--- src/rtl/multicycle_control_unit.sv ---
// Multi-cycle control FSM for the Processor_Integration_5 datapath.
// Decodes IR[15:12], sequences fetch/decode/execute/memory/writeback and
// drives every datapath write enable, operand select and ALU code.
module multicycle_control_unit #(
   parameter int          OPW     = 4,
   parameter logic [2:0]  ALU_ADD = 3'd1
) (
   input  logic        Clock,
   input  logic        Reset_n,
   input  logic [15:0] IR,
   input  logic        isZero,
   input  logic        Mem_Ready,
   output logic        Mem_Read,
   output logic        IR_Write,
   output logic        PCWrite,
   output logic        Awrite,
   output logic        Bwrite,
   output logic        ALUOutWrite,
   output logic        reg_write,
   output logic        iszero_write,
   output logic        Mwrite,
   output logic        Asel,
   output logic        Bsel,
   output logic        ItypeSel,
   output logic [2:0]  ALUcontrol,
   output logic [2:0]  destData,
   output logic [1:0]  destAddr,
   output logic [1:0]  jControl,
   output logic        Halted,
   output logic        Illegal
);

   localparam logic [2:0] ALU_AND   = 3'd0;
   localparam logic [2:0] ALU_SUB   = 3'd2;
   localparam logic [2:0] ALU_OR    = 3'd3;
   localparam logic [2:0] ALU_PASSA = 3'd6;
   localparam logic [2:0] ALU_PASSB = 3'd7;

   localparam logic [OPW-1:0] OP_ADD  = OPW'(4'h0);
   localparam logic [OPW-1:0] OP_SUB  = OPW'(4'h1);
   localparam logic [OPW-1:0] OP_AND  = OPW'(4'h2);
   localparam logic [OPW-1:0] OP_OR   = OPW'(4'h3);
   localparam logic [OPW-1:0] OP_ADDI = OPW'(4'h4);
   localparam logic [OPW-1:0] OP_LUI  = OPW'(4'h5);
   localparam logic [OPW-1:0] OP_LW   = OPW'(4'h6);
   localparam logic [OPW-1:0] OP_SW   = OPW'(4'h7);
   localparam logic [OPW-1:0] OP_BEQZ = OPW'(4'h8);
   localparam logic [OPW-1:0] OP_J    = OPW'(4'h9);
   localparam logic [OPW-1:0] OP_JAL  = OPW'(4'hA);
   localparam logic [OPW-1:0] OP_JR   = OPW'(4'hB);
   localparam logic [OPW-1:0] OP_HALT = OPW'(4'hF);

   typedef enum logic [3:0] {
      S_FETCH, S_DECODE, S_EXEC_R, S_EXEC_I, S_WB, S_MEM_ADDR, S_MEM_RD,
      S_MEM_WB, S_MEM_WR, S_BRANCH, S_JUMP, S_JAL_LINK, S_EXEC_JR, S_JR_PC,
      S_HALT
   } state_t;

   state_t          state_q, state_d;
   logic [OPW-1:0]  opcode;

   assign opcode = IR[15 -: OPW];

   // State register; reset forces FETCH asynchronously
   always_ff @(posedge Clock or negedge Reset_n) begin
      if (!Reset_n) state_q <= S_FETCH;
      else          state_q <= state_d;
   end

   // Next-state selection
   always_comb begin
      state_d = S_FETCH;
      unique case (state_q)
         S_FETCH:    state_d = Mem_Ready ? S_DECODE : S_FETCH;
         S_DECODE: begin
            case (opcode)
               OP_ADD, OP_SUB, OP_AND, OP_OR: state_d = S_EXEC_R;
               OP_ADDI, OP_LUI:               state_d = S_EXEC_I;
               OP_LW, OP_SW:                  state_d = S_MEM_ADDR;
               OP_BEQZ:                       state_d = S_BRANCH;
               OP_J:                          state_d = S_JUMP;
               OP_JAL:                        state_d = S_JAL_LINK;
               OP_JR:                         state_d = S_EXEC_JR;
               OP_HALT:                       state_d = S_HALT;
               default:                       state_d = S_FETCH;
            endcase
         end
         S_EXEC_R,
         S_EXEC_I:   state_d = S_WB;
         S_MEM_ADDR: state_d = (opcode == OP_SW) ? S_MEM_WR : S_MEM_RD;
         S_MEM_RD:   state_d = Mem_Ready ? S_MEM_WB : S_MEM_RD;
         S_MEM_WR:   state_d = Mem_Ready ? S_FETCH : S_MEM_WR;
         S_JAL_LINK: state_d = S_JUMP;
         S_EXEC_JR:  state_d = S_JR_PC;
         S_HALT:     state_d = S_HALT;
         default:    state_d = S_FETCH;
      endcase
   end

   // Control outputs decoded from state; held at defaults while reset is low
   always_comb begin
      Mem_Read     = 1'b0;
      IR_Write     = 1'b0;
      PCWrite      = 1'b0;
      Awrite       = 1'b0;
      Bwrite       = 1'b0;
      ALUOutWrite  = 1'b0;
      reg_write    = 1'b0;
      iszero_write = 1'b0;
      Mwrite       = 1'b0;
      Asel         = 1'b1;
      Bsel         = 1'b0;
      ItypeSel     = 1'b0;
      ALUcontrol   = ALU_ADD;
      destData     = 3'd0;
      destAddr     = 2'd0;
      jControl     = 2'd0;
      Halted       = 1'b0;
      Illegal      = 1'b0;
      if (Reset_n) begin
         unique case (state_q)
            S_FETCH: begin
               Mem_Read = 1'b1;
               IR_Write = Mem_Ready;
               PCWrite  = Mem_Ready;
            end
            S_DECODE: begin
               Awrite   = 1'b1;
               Bwrite   = 1'b1;
               Bsel     = (opcode == OP_ADDI) || (opcode == OP_LUI) ||
                          (opcode == OP_LW)   || (opcode == OP_SW);
               ItypeSel = (opcode != OP_LUI);
               Illegal  = (opcode == OPW'(4'hC)) || (opcode == OPW'(4'hD)) ||
                          (opcode == OPW'(4'hE));
            end
            S_EXEC_R: begin
               ALUOutWrite  = 1'b1;
               iszero_write = 1'b1;
               case (opcode)
                  OP_SUB:  ALUcontrol = ALU_SUB;
                  OP_AND:  ALUcontrol = ALU_AND;
                  OP_OR:   ALUcontrol = ALU_OR;
                  default: ALUcontrol = ALU_ADD;
               endcase
            end
            S_EXEC_I: begin
               ALUOutWrite  = 1'b1;
               iszero_write = 1'b1;
               Bsel         = 1'b1;
               ALUcontrol   = (opcode == OP_LUI) ? ALU_PASSB : ALU_ADD;
               ItypeSel     = (opcode != OP_LUI);
            end
            S_WB: begin
               reg_write = 1'b1;
               destAddr  = IR[11:10];
            end
            S_MEM_ADDR: begin
               ALUOutWrite = 1'b1;
               Bsel        = 1'b1;
               ItypeSel    = 1'b1;
            end
            S_MEM_RD:   Mem_Read = 1'b1;
            S_MEM_WB: begin
               reg_write = 1'b1;
               destData  = 3'd1;
               destAddr  = IR[11:10];
            end
            S_MEM_WR:   Mwrite = 1'b1;
            S_BRANCH: begin
               PCWrite  = isZero;
               jControl = 2'd1;
            end
            S_JUMP: begin
               PCWrite  = 1'b1;
               jControl = 2'd2;
            end
            // PC was already advanced in FETCH, so it is the return address
            S_JAL_LINK: begin
               reg_write = 1'b1;
               destData  = 3'd5;
               destAddr  = 2'd3;
            end
            S_EXEC_JR: begin
               ALUOutWrite = 1'b1;
               ALUcontrol  = ALU_PASSA;
            end
            S_JR_PC: begin
               PCWrite  = 1'b1;
               jControl = 2'd3;
            end
            S_HALT:     Halted = 1'b1;
            default: ;
         endcase
      end
   end

endmodule
--- config.mk ---
export PLATFORM = asap7
export DESIGN_NAME = multicycle_control_unit
export DESIGN_NICKNAME = d
export VERILOG_FILES = /design/src/rtl/multicycle_control_unit.sv
export SDC_FILE = /design/constraint.sdc
export NUM_CORES = 1
export LEC_CHECK = 0
export ABC_AREA = 0
export BUFFER_PORTS_ARGS = -buffer_cell BUFx4_ASAP7_75t_R
export CORE_MARGIN = 2
export CORE_UTILIZATION = 40
export CORNER = BC
export DETAILED_ROUTE_END_ITERATION = 16
export PLACE_DENSITY = 0.73
export SYNTH_ARGS = -nofsm -noshare
export SYNTH_HDL_FRONTEND = slang
export SYNTH_SLANG_ARGS = --single-unit
--- constraint.sdc ---
# times in ps, capacitances in fF
create_clock -name Clock -period 288 [get_ports Clock]
set_clock_uncertainty 20 [all_clocks]
set_input_delay 28.8 -clock Clock [delete_from_list [all_inputs] [get_ports Clock]]
set_output_delay 28.8 -clock Clock [all_outputs]
set_load 2 [all_outputs]
==> results of run 1 <==
timing repair:
action | in CTS | in global routing
setup buffers | 0 | 0
hold buffers | 1 | 0
hold endpoints to repair | 4 | 0
layout make-up:
cell class	count	area [µm²]
clock buffers	3	0.219
fillers	171	10.1
inverters	12	0.554
multi-input cells	76	7.68
flip-flops and latches	4	1.52
well taps	36	1.05
tie cells	6	0.262
repair buffers	35	3.50
layout by cell type (no fill, tap or decap), drive strengths merged, types with 4 or more instances in the layout:
| cell type | n |
|---|---|
| AO21 | 6 |
| AND2 | 12 |
| NAND2 | 8 |
| AND4 | 9 |
| AO32 | 5 |
| OA211 | 6 |
| OR3 | 4 |
| INV | 12 |
| TIEHI | 5 |
| AND3 | 10 |
| BUF | 38 |
| OA21 | 4 |
| DFFASRHQN | 4 |
how the worst max path moves through the flow:
stage / start / to / slack (ps)
global placement: state_q[2] / ALUcontrol[1] / 62
global route: state_q[2] / ALUcontrol[1] / 27
CTS: state_q[2] / ALUcontrol[1] / 32
floorplan: state_q[2] / destAddr[0] / 86
finish: state_q[2] / ALUcontrol[1] / 32
detailed placement: state_q[2] / ALUcontrol[1] / 61
per-stage QoR:
| stage | instance area (µm²) | instances | util | total power, mW |
|---|---|---|---|---|
| after detailed placement | 14.5 | 168 | 0.581 | 0.286 |
| final | 14.8 | 172 | 0.593 | 0.308 |
| after floorplan | 11.1 | 110 | - | 0.240 |
| after global placement | 14.5 | 168 | 0.581 | 0.285 |
| after global routing | 14.8 | 172 | 0.593 | 0.321 |
| after CTS | 14.8 | 172 | 0.593 | 0.309 |
where the power goes:
part / leakage (nW) / total (mW) / internal, mW / switching [mW]
combinational: 9.45 / 0.239 / 0.122 / 0.116
clock: 0.130 / 0.0222 / 0.0137 / 0.00848
sequential: 0.435 / 0.0477 / 0.0314 / 0.0163
total: 10.0 / 0.308 / 0.167 / 0.141
cell families after synthesis:
| group | count (synthesis) |
|---|---|
| buffers and inverters | 24 |
| XOR/XNOR | 2 |
| AND/OR/NAND/NOR | 49 |
| flip-flops | 4 |
| AO/OA/AOI/OAI | 25 |
| other | 2 |
per-layer routing:
layer	part of all wire	routed length [µm]	up-vias
M1	-	-	426
M2	0.35	108	590
M3	0.50	157	74
M4	0.11	35	16
M5	0.032	10	0
M6	0	0	0
M7	0	0	-
==> flow_summary.toml, run 1 <==
[yosys]
synthAdderAreaFrac = 0
syn_area_per_cell_um2 = 0.103
synth-xor-area-share = 0.0308
synthFlopType = "DFFASRHQNx1"
synth_seq_area_share = 0.139
synth_comb_area_leader = "simple AND/OR/NAND/NOR gates"
async_flop_share = 1.00
yosys-top-cells-count = "12 x AND2x2, 11 x INVx1, 9 x AND3x1"
synth-simple-area-share = 0.422
synth-compound-area-share = 0.253
synth_most_common_cell = "AND2x2"
ys_types = 28
syn-cell-area_um2 = 10.9
synth_top_cell_area_share = 0.139
yosys-top-cells-area = "DFFASRHQNx1 14%, AND2x2 9.6%, AND4x1 7.5%"
yosysTopAreaCell = "DFFASRHQNx1"
ys_ff_latch = 4
synth_cells = 106
ys_warn_count = 1

[setup_path]
critical_path.top_delay_family = "simple AND/OR/NAND/NOR gates"
worstPathCellList = "BUFx3 > AND2x2 > AND3x1 > AND4x1 > AO21x2 > BUFx4"
slowest_stage = "DFFASRHQNx1"
slowest_delay_ps = 54
reg2reg_to = "state_q[3]"
crit_buf_inv = 2
rr_startpoint = "state_q[2]"
setup.worst_path.start_class = "flip-flop"
path_depth = 6
critical_path_class = "reg2out"
critPathMaxFanout = 10
ff2ff_path_depth = 5
end_kind = "primary output"
worstPathArrival_ps = 207
r2r_setup_slack_ps = 93
worstPathRequired_ps = 239

[finish]
layout.nets = 158
top_regs = "state_q (4)"
num_antenna_cells = 0
syn_to_final_growth_pct = 35.7
largest_reg_flops = 4
top_register = "state_q"
drive_gt1_frac = 0.493

[timing]
relSlewSlack = 0.778
rsz0062_at_grt = "false"
tightest_slew_ps = 70.9
finalCritPeriodShare = 0.888
timing.hold.ws_ps = 1.15
timing.final.ws_setup_ps = 32.4
hold_viol_final = 0
drv_slew = 0
max_freq_ghz = 3.91
setup_viol = 0
tns_ps = 0
finalCriticalPeriod_ps = 256

[floorplanning]
core_area_um2 = 24.9
initial_core_util = 0.437
pin_count = 44
die_x_um = 9.22
num_rows = 18
die_y_um = 9.22
dieArea_um2 = 85.0

[cts]
root_buffer = "BUFx2"
cts_sinks = 4
cts_buffer_depth = 2
tritoncts = "done"
htree_levels = 1
clk_pin_slew_ps = 7
cts_buffers = 3
post_cts_resized = 0
clock_latency_ps = 25

[placed_design]
place_ws_ps = 61.2
hpwlAfterDp_um = 252
finalWeightedCongestion = 0.516
io_buffers = 31

[pwr]
power_density_nw_per_um2 = 20900
ir_drop_v = 0.00798
p_leak_nw = 10.0

[global_route]
grt_use_m4 = 0.0239
grt_pass1_wl_um = 503
grt_usage = 0.0439
top_usage_layer = "M3"
grt_pass1_vias = 1038
grtUsagem2 = 0.0848
grt_max_degree = 22
grt_use_m3 = 0.0919
grt_overflow = 0

[route]
drc_errors = 0
drt-total-wl_um = 311
drtPass1Iterations = 3
post_drt_wl_per_cell_um = 1.81
routed_via_density = 6.43
num_vias = 1106
drtIter0Drc = 26
antenna_left = 0

[run]
maxCapViolCount = 0

[min_path]
hold_class = "in2async"

[outcome]
outcome = "finished clean"
Note: power is estimated with default switching activity, not from simulation.
==> run 2, diff against run 1 <==
- clock period: 288 -> 270 ps (I/O delays scaled with it)
==> run 2 against run 1 <==
Power is 6.2% higher. Worst setup slack worse by 14 ps. Wire length is 4.2% lower. Sequential power is 5.0% higher. Highest routed layer unchanged. Clock power is 3% higher.
==> flow_summary.toml, run 2 (synthesized netlist as in run 1, its figures left out) <==
[setup_path]
worstPathRequired_ps = 223
critPathMaxFanout = 10
worstPathCellList = "BUFx3 > AND2x2 > AND3x1 > AND4x1 > AO21x2 > BUFx4"
end_kind = "primary output"
setup.worst_path.start_class = "flip-flop"
endpoint = "ALUcontrol[1]"
r2r_setup_slack_ps = 76
rr_startpoint = "state_q[2]"
critical_path_class = "reg2out"
slowest_stage = "DFFASRHQNx1"
startpoint = "state_q[2]"
ff2ff_path_depth = 5
reg2reg_to = "state_q[3]"
slowest_delay_ps = 54
worstPathArrival_ps = 205

[floorplanning]
num_rows = 18
initial_core_util = 0.437
die_x_um = 9.22
core_area_um2 = 24.9
dieArea_um2 = 85.0
pin_count = 44
die_y_um = 9.22

[finish]
layout.nets = 159
top_regs = "state_q (4)"
num_antenna_cells = 0
syn_to_final_growth_pct = 36.4
drive_gt1_frac = 0.496
final_common_cell = "BUFx4"
largest_reg_flops = 4
top_register = "state_q"
layout_common_cells = "31 x BUFx4, 12 x AND2x2, 11 x INVx1, 9 x AND3x1"

[cts]
cts_buffer_depth = 2
clock_latency_ps = 25
post_cts_resized = 0
root_buffer = "BUFx2"
htree_levels = 1
cts_sinks = 4
cts_buffers = 3
tritoncts = "done"
clk_pin_slew_ps = 7

[route]
drc_errors = 0
drt-total-wl_um = 298
antenna_left = 0
num_vias = 1095
drtPass1Iterations = 2
routed_via_density = 6.33
post_drt_wl_per_cell_um = 1.72
drtIter0Drc = 31

[timing]
setup_viol = 0
max_freq_ghz = 3.97
tns_ps = 0
rsz0062_at_grt = "false"
relSlewSlack = 0.784
finalCriticalPeriod_ps = 252
timing.hold.ws_ps = 5.71
finalCritPeriodShare = 0.933
drv_slew = 0
hold_viol_final = 0
tightest_slew_ps = 69.0

[global_route]
grt_overflow = 0
grt_pass1_wl_um = 487
grt_usage = 0.0416
grt_pass1_vias = 1036
grt_max_degree = 19

[outcome]
outcome = "finished clean"

[placed_design]
finalWeightedCongestion = 0.515
io_buffers = 31
hpwlAfterDp_um = 247

[pwr]
ir_drop_v = 0.00805
power_density_nw_per_um2 = 22100
finalPower_mw = 0.328
p_leak_nw = 10.1

[min_path]
hold_class = "in2reg"

[run]
maxCapViolCount = 0
-- run 2: cell count changes in the layout (fill, tap and decap cells not counted) --
cell / previous run / this run
BUFx2: 4 / 5
-- run 2: layer usage --
layer	up-vias	share of wire	routed length (µm)	global-route usage
M5	0	0.030	9	0.0128
M7	-	0	0	0
M6	0	0	0	0
M2	582	0.35	103	0.0836
M1	428	-	-	-
M3	69	0.52	156	0.0887
M4	16	0.097	29	0.0150
-- run 2: worst max-delay path, delay by kind of cell (launching register included) --
family	cells	cell delay, ps
AOI/OAI and AO/OA	1	13
buffers and inverters	2	44
DFF	1	54
and+or+nand+nor	3	68
-- run 2: power by group --
group | switching (mW) | total (mW) | internal (mW)
logic | 0.124 | 0.255 | 0.131
registers | 0.0166 | 0.0501 | 0.0335
clock network | 0.00823 | 0.0228 | 0.0146
total | 0.149 | 0.328 | 0.179
-- run 2: cell type report --
type | instances | area [µm²]
clock buffer | 3 | 0.219
inverter | 12 | 0.554
timing repair buffer | 36 | 3.57
multi-input combinational | 76 | 7.68
tap | 36 | 1.05
fill | 167 | 10.1
tie | 6 | 0.262
sequential | 4 | 1.52
-- run 2: how the worst min path moves through the flow --
stage                 end  cells after the start  slack [ps]       from
3_5_place_dp   state_q[0]                      1          17    Reset_n
2_1_floorplan  state_q[0]                      0         -10    Reset_n
3_3_place_gp   state_q[2]                      1          17    Reset_n
6_report       state_q[0]                      2           6  Mem_Ready
4_1_cts        state_q[0]                      2           5  Mem_Ready
5_1_grt        state_q[0]                      2           5  Mem_Ready
-- run 2: repair_timing --
item,4_1_cts,5_1_grt
hold buffers,2,0
endpoints found under the hold margin,4,0
setup buffers,0,0
-- run 2: per-stage QoR --
step                std cells  setup WS, ps  cell area (µm²)   util
floorplan                 110          70.3             11.1      -
global placement          168          46.0             14.5  0.581
detailed placement        168          44.9             14.5  0.581
CTS                       173          17.2             14.9  0.596
global route              173          12.3             14.9  0.596
finish                    173          18.1             14.9  0.596
==> run 3, diff against run 2 <==
--- a/constraint.sdc
+++ b/constraint.sdc
@@ -4,3 +4,3 @@
 set_input_delay 27 -clock Clock [delete_from_list [all_inputs] [get_ports Clock]]
 set_output_delay 27 -clock Clock [all_outputs]
-set_load 2 [all_outputs]
+set_load 1 [all_outputs]
==> run 3 against run 2 <==
Sequential share of layout area stayed put. Largest power group unchanged. Via count fell by 1.5%. Sequential power barely moved. Worst hold slack lost 0.44 ps. Cell count is the same. Clock-buffer cell count unchanged. Combinational power down 3%. Critical path depth stayed put.
==> flow_summary.toml, run 3 (synthesized netlist as in run 1, its figures left out) <==
[outcome]
outcome = "finished clean"

[timing]
finalCriticalPeriod_ps = 253
setup_viol = 0
finalCritPeriodShare = 0.938
tightest_slew_ps = 67.5
relSlewSlack = 0.789
tns_ps = 0
max_freq_ghz = 3.95
timing.final.ws_setup_ps = 16.8
hold_viol_final = 0
rsz0062_at_grt = "false"
drv_slew = 0

[cts]
clk_pin_slew_ps = 7
htree_levels = 1
cts_buffer_depth = 2
cts_buffers = 3
root_buffer = "BUFx2"
tritoncts = "done"
cts_sinks = 4
clock_latency_ps = 25
cts_setup_buffers = 0

[finish]
top_register = "state_q"
fin_area_um2 = 14.9
top_regs = "state_q (4)"
final_util = 0.596
num_antenna_cells = 0
fillers = 158
largest_reg_flops = 4
final_common_cell = "BUFx4"
drive_gt1_frac = 0.496
layout_common_cells = "31 x BUFx4, 12 x AND2x2, 11 x INVx1, 9 x AND3x1"
syn_to_final_growth_pct = 36.4
layout.nets = 159

[floorplanning]
core_area_um2 = 24.9
pin_count = 44
num_rows = 18
die_x_um = 9.22
die_y_um = 9.22
initial_core_util = 0.437
dieArea_um2 = 85.0

[global_route]
grt_max_degree = 19
grt_pass1_vias = 1024
grt_overflow = 0
grt_usage = 0.0421
grt_pass1_wl_um = 487

[pwr]
p_int_mw = 0.179
pwr-share-seq = 0.156
p_leak_nw = 10.1
switching_share = 0.442
ir_drop_v = 0.00768
p_sw_mw = 0.141
pwr-share-comb = 0.772
power_density_nw_per_um2 = 21500
power_frac_clock = 0.072
finalPower_mw = 0.320

[setup_path]
setup.worst_path.start_class = "flip-flop"
end_kind = "primary output"
critPathMaxFanout = 10
worstPathArrival_ps = 206
critical_path_class = "reg2out"
worstPathRequired_ps = 223

[route]
drtIter0Drc = 22
drt-total-wl_um = 308
post_drt_wl_per_cell_um = 1.78
num_vias = 1079
drc_errors = 0
routed_via_density = 6.24
antenna_left = 0
drtPass1Iterations = 3

[placed_design]
hpwlAfterDp_um = 251
place_ws_ps = 45.0
io_buffers = 31
finalWeightedCongestion = 0.518
placed_area_um2 = 14.5

[min_path]
hold_class = "in2reg"

[run]
maxCapViolCount = 0
## run 3: cell counts in the layout (fill, tap and decap cells not counted)
No cell type changed its count.
## run 3: routing by layer
layer  wire length, µm  part of all wire  GRT usage  vias up
M7                   0                 0          0        -
M6                   0                 0          0        0
M5                   9             0.029     0.0128        0
M4                  29             0.094     0.0183       16
M3                 160              0.52     0.0901       80
M2                 109              0.35     0.0815      555
M1                   -                 -          -      428
## run 3: worst paths after layout
check                      startpoint            end  slack [ps]  depth (start not counted)
setup / recovery           state_q[2]  ALUcontrol[1]          17                          6
hold / removal              Mem_Ready     state_q[0]           5                          2
setup reg to reg           state_q[2]     state_q[3]          76                          5
hold reg to reg            state_q[3]     state_q[3]          45                          2
max in group asynchronous     Reset_n     state_q[2]         197                          3
min in group asynchronous     Reset_n     state_q[0]          19                          3
## run 3: area by class of cell
class | instances | area, µm² | share of cell area
well taps | 36 | 1.05 | 0.0707
flip-flops and latches | 4 | 1.52 | 0.102
multi-input cells | 76 | 7.68 | 0.517
inverters | 12 | 0.554 | 0.0373
clock buffers | 3 | 0.219 | 0.0147
repair buffers | 36 | 3.57 | 0.240
tie cells | 6 | 0.262 | 0.0177
## run 3: through the flow
stage	hold slack [ps]	cells
6_report	5.28	173
5_1_grt	5.20	173
4_1_cts	5.31	173
3_5_place_dp	17.1	168
3_3_place_gp	17.2	168
2_1_floorplan	-9.90	110
## run 3: timing repair
item,in CTS,in global routing
hold endpoints to repair,4,0
hold buffers,2,0
gates resized for setup,0,0
## run 3: worst max-delay path, cell delays in order, from the launching register on
cell and delay [ps]:
DFFASRHQNx1 54, BUFx3 26, AND2x2 24, AND3x1 22, AND4x1 23, AO21x2 13, BUFx4 17
## run 3: power by group through the flow
| stage | logic, mW | registers, mW | clock network [mW] |
|---|---|---|---|
| floorplan | 0.205 | 0.0435 | 0 |
| global placement | 0.246 | 0.0502 | 0 |
| detailed placement | 0.247 | 0.0505 | 0 |
| CTS | 0.248 | 0.0502 | 0.0230 |
| global route | 0.256 | 0.0513 | 0.0236 |
| finish | 0.247 | 0.0499 | 0.0229 |
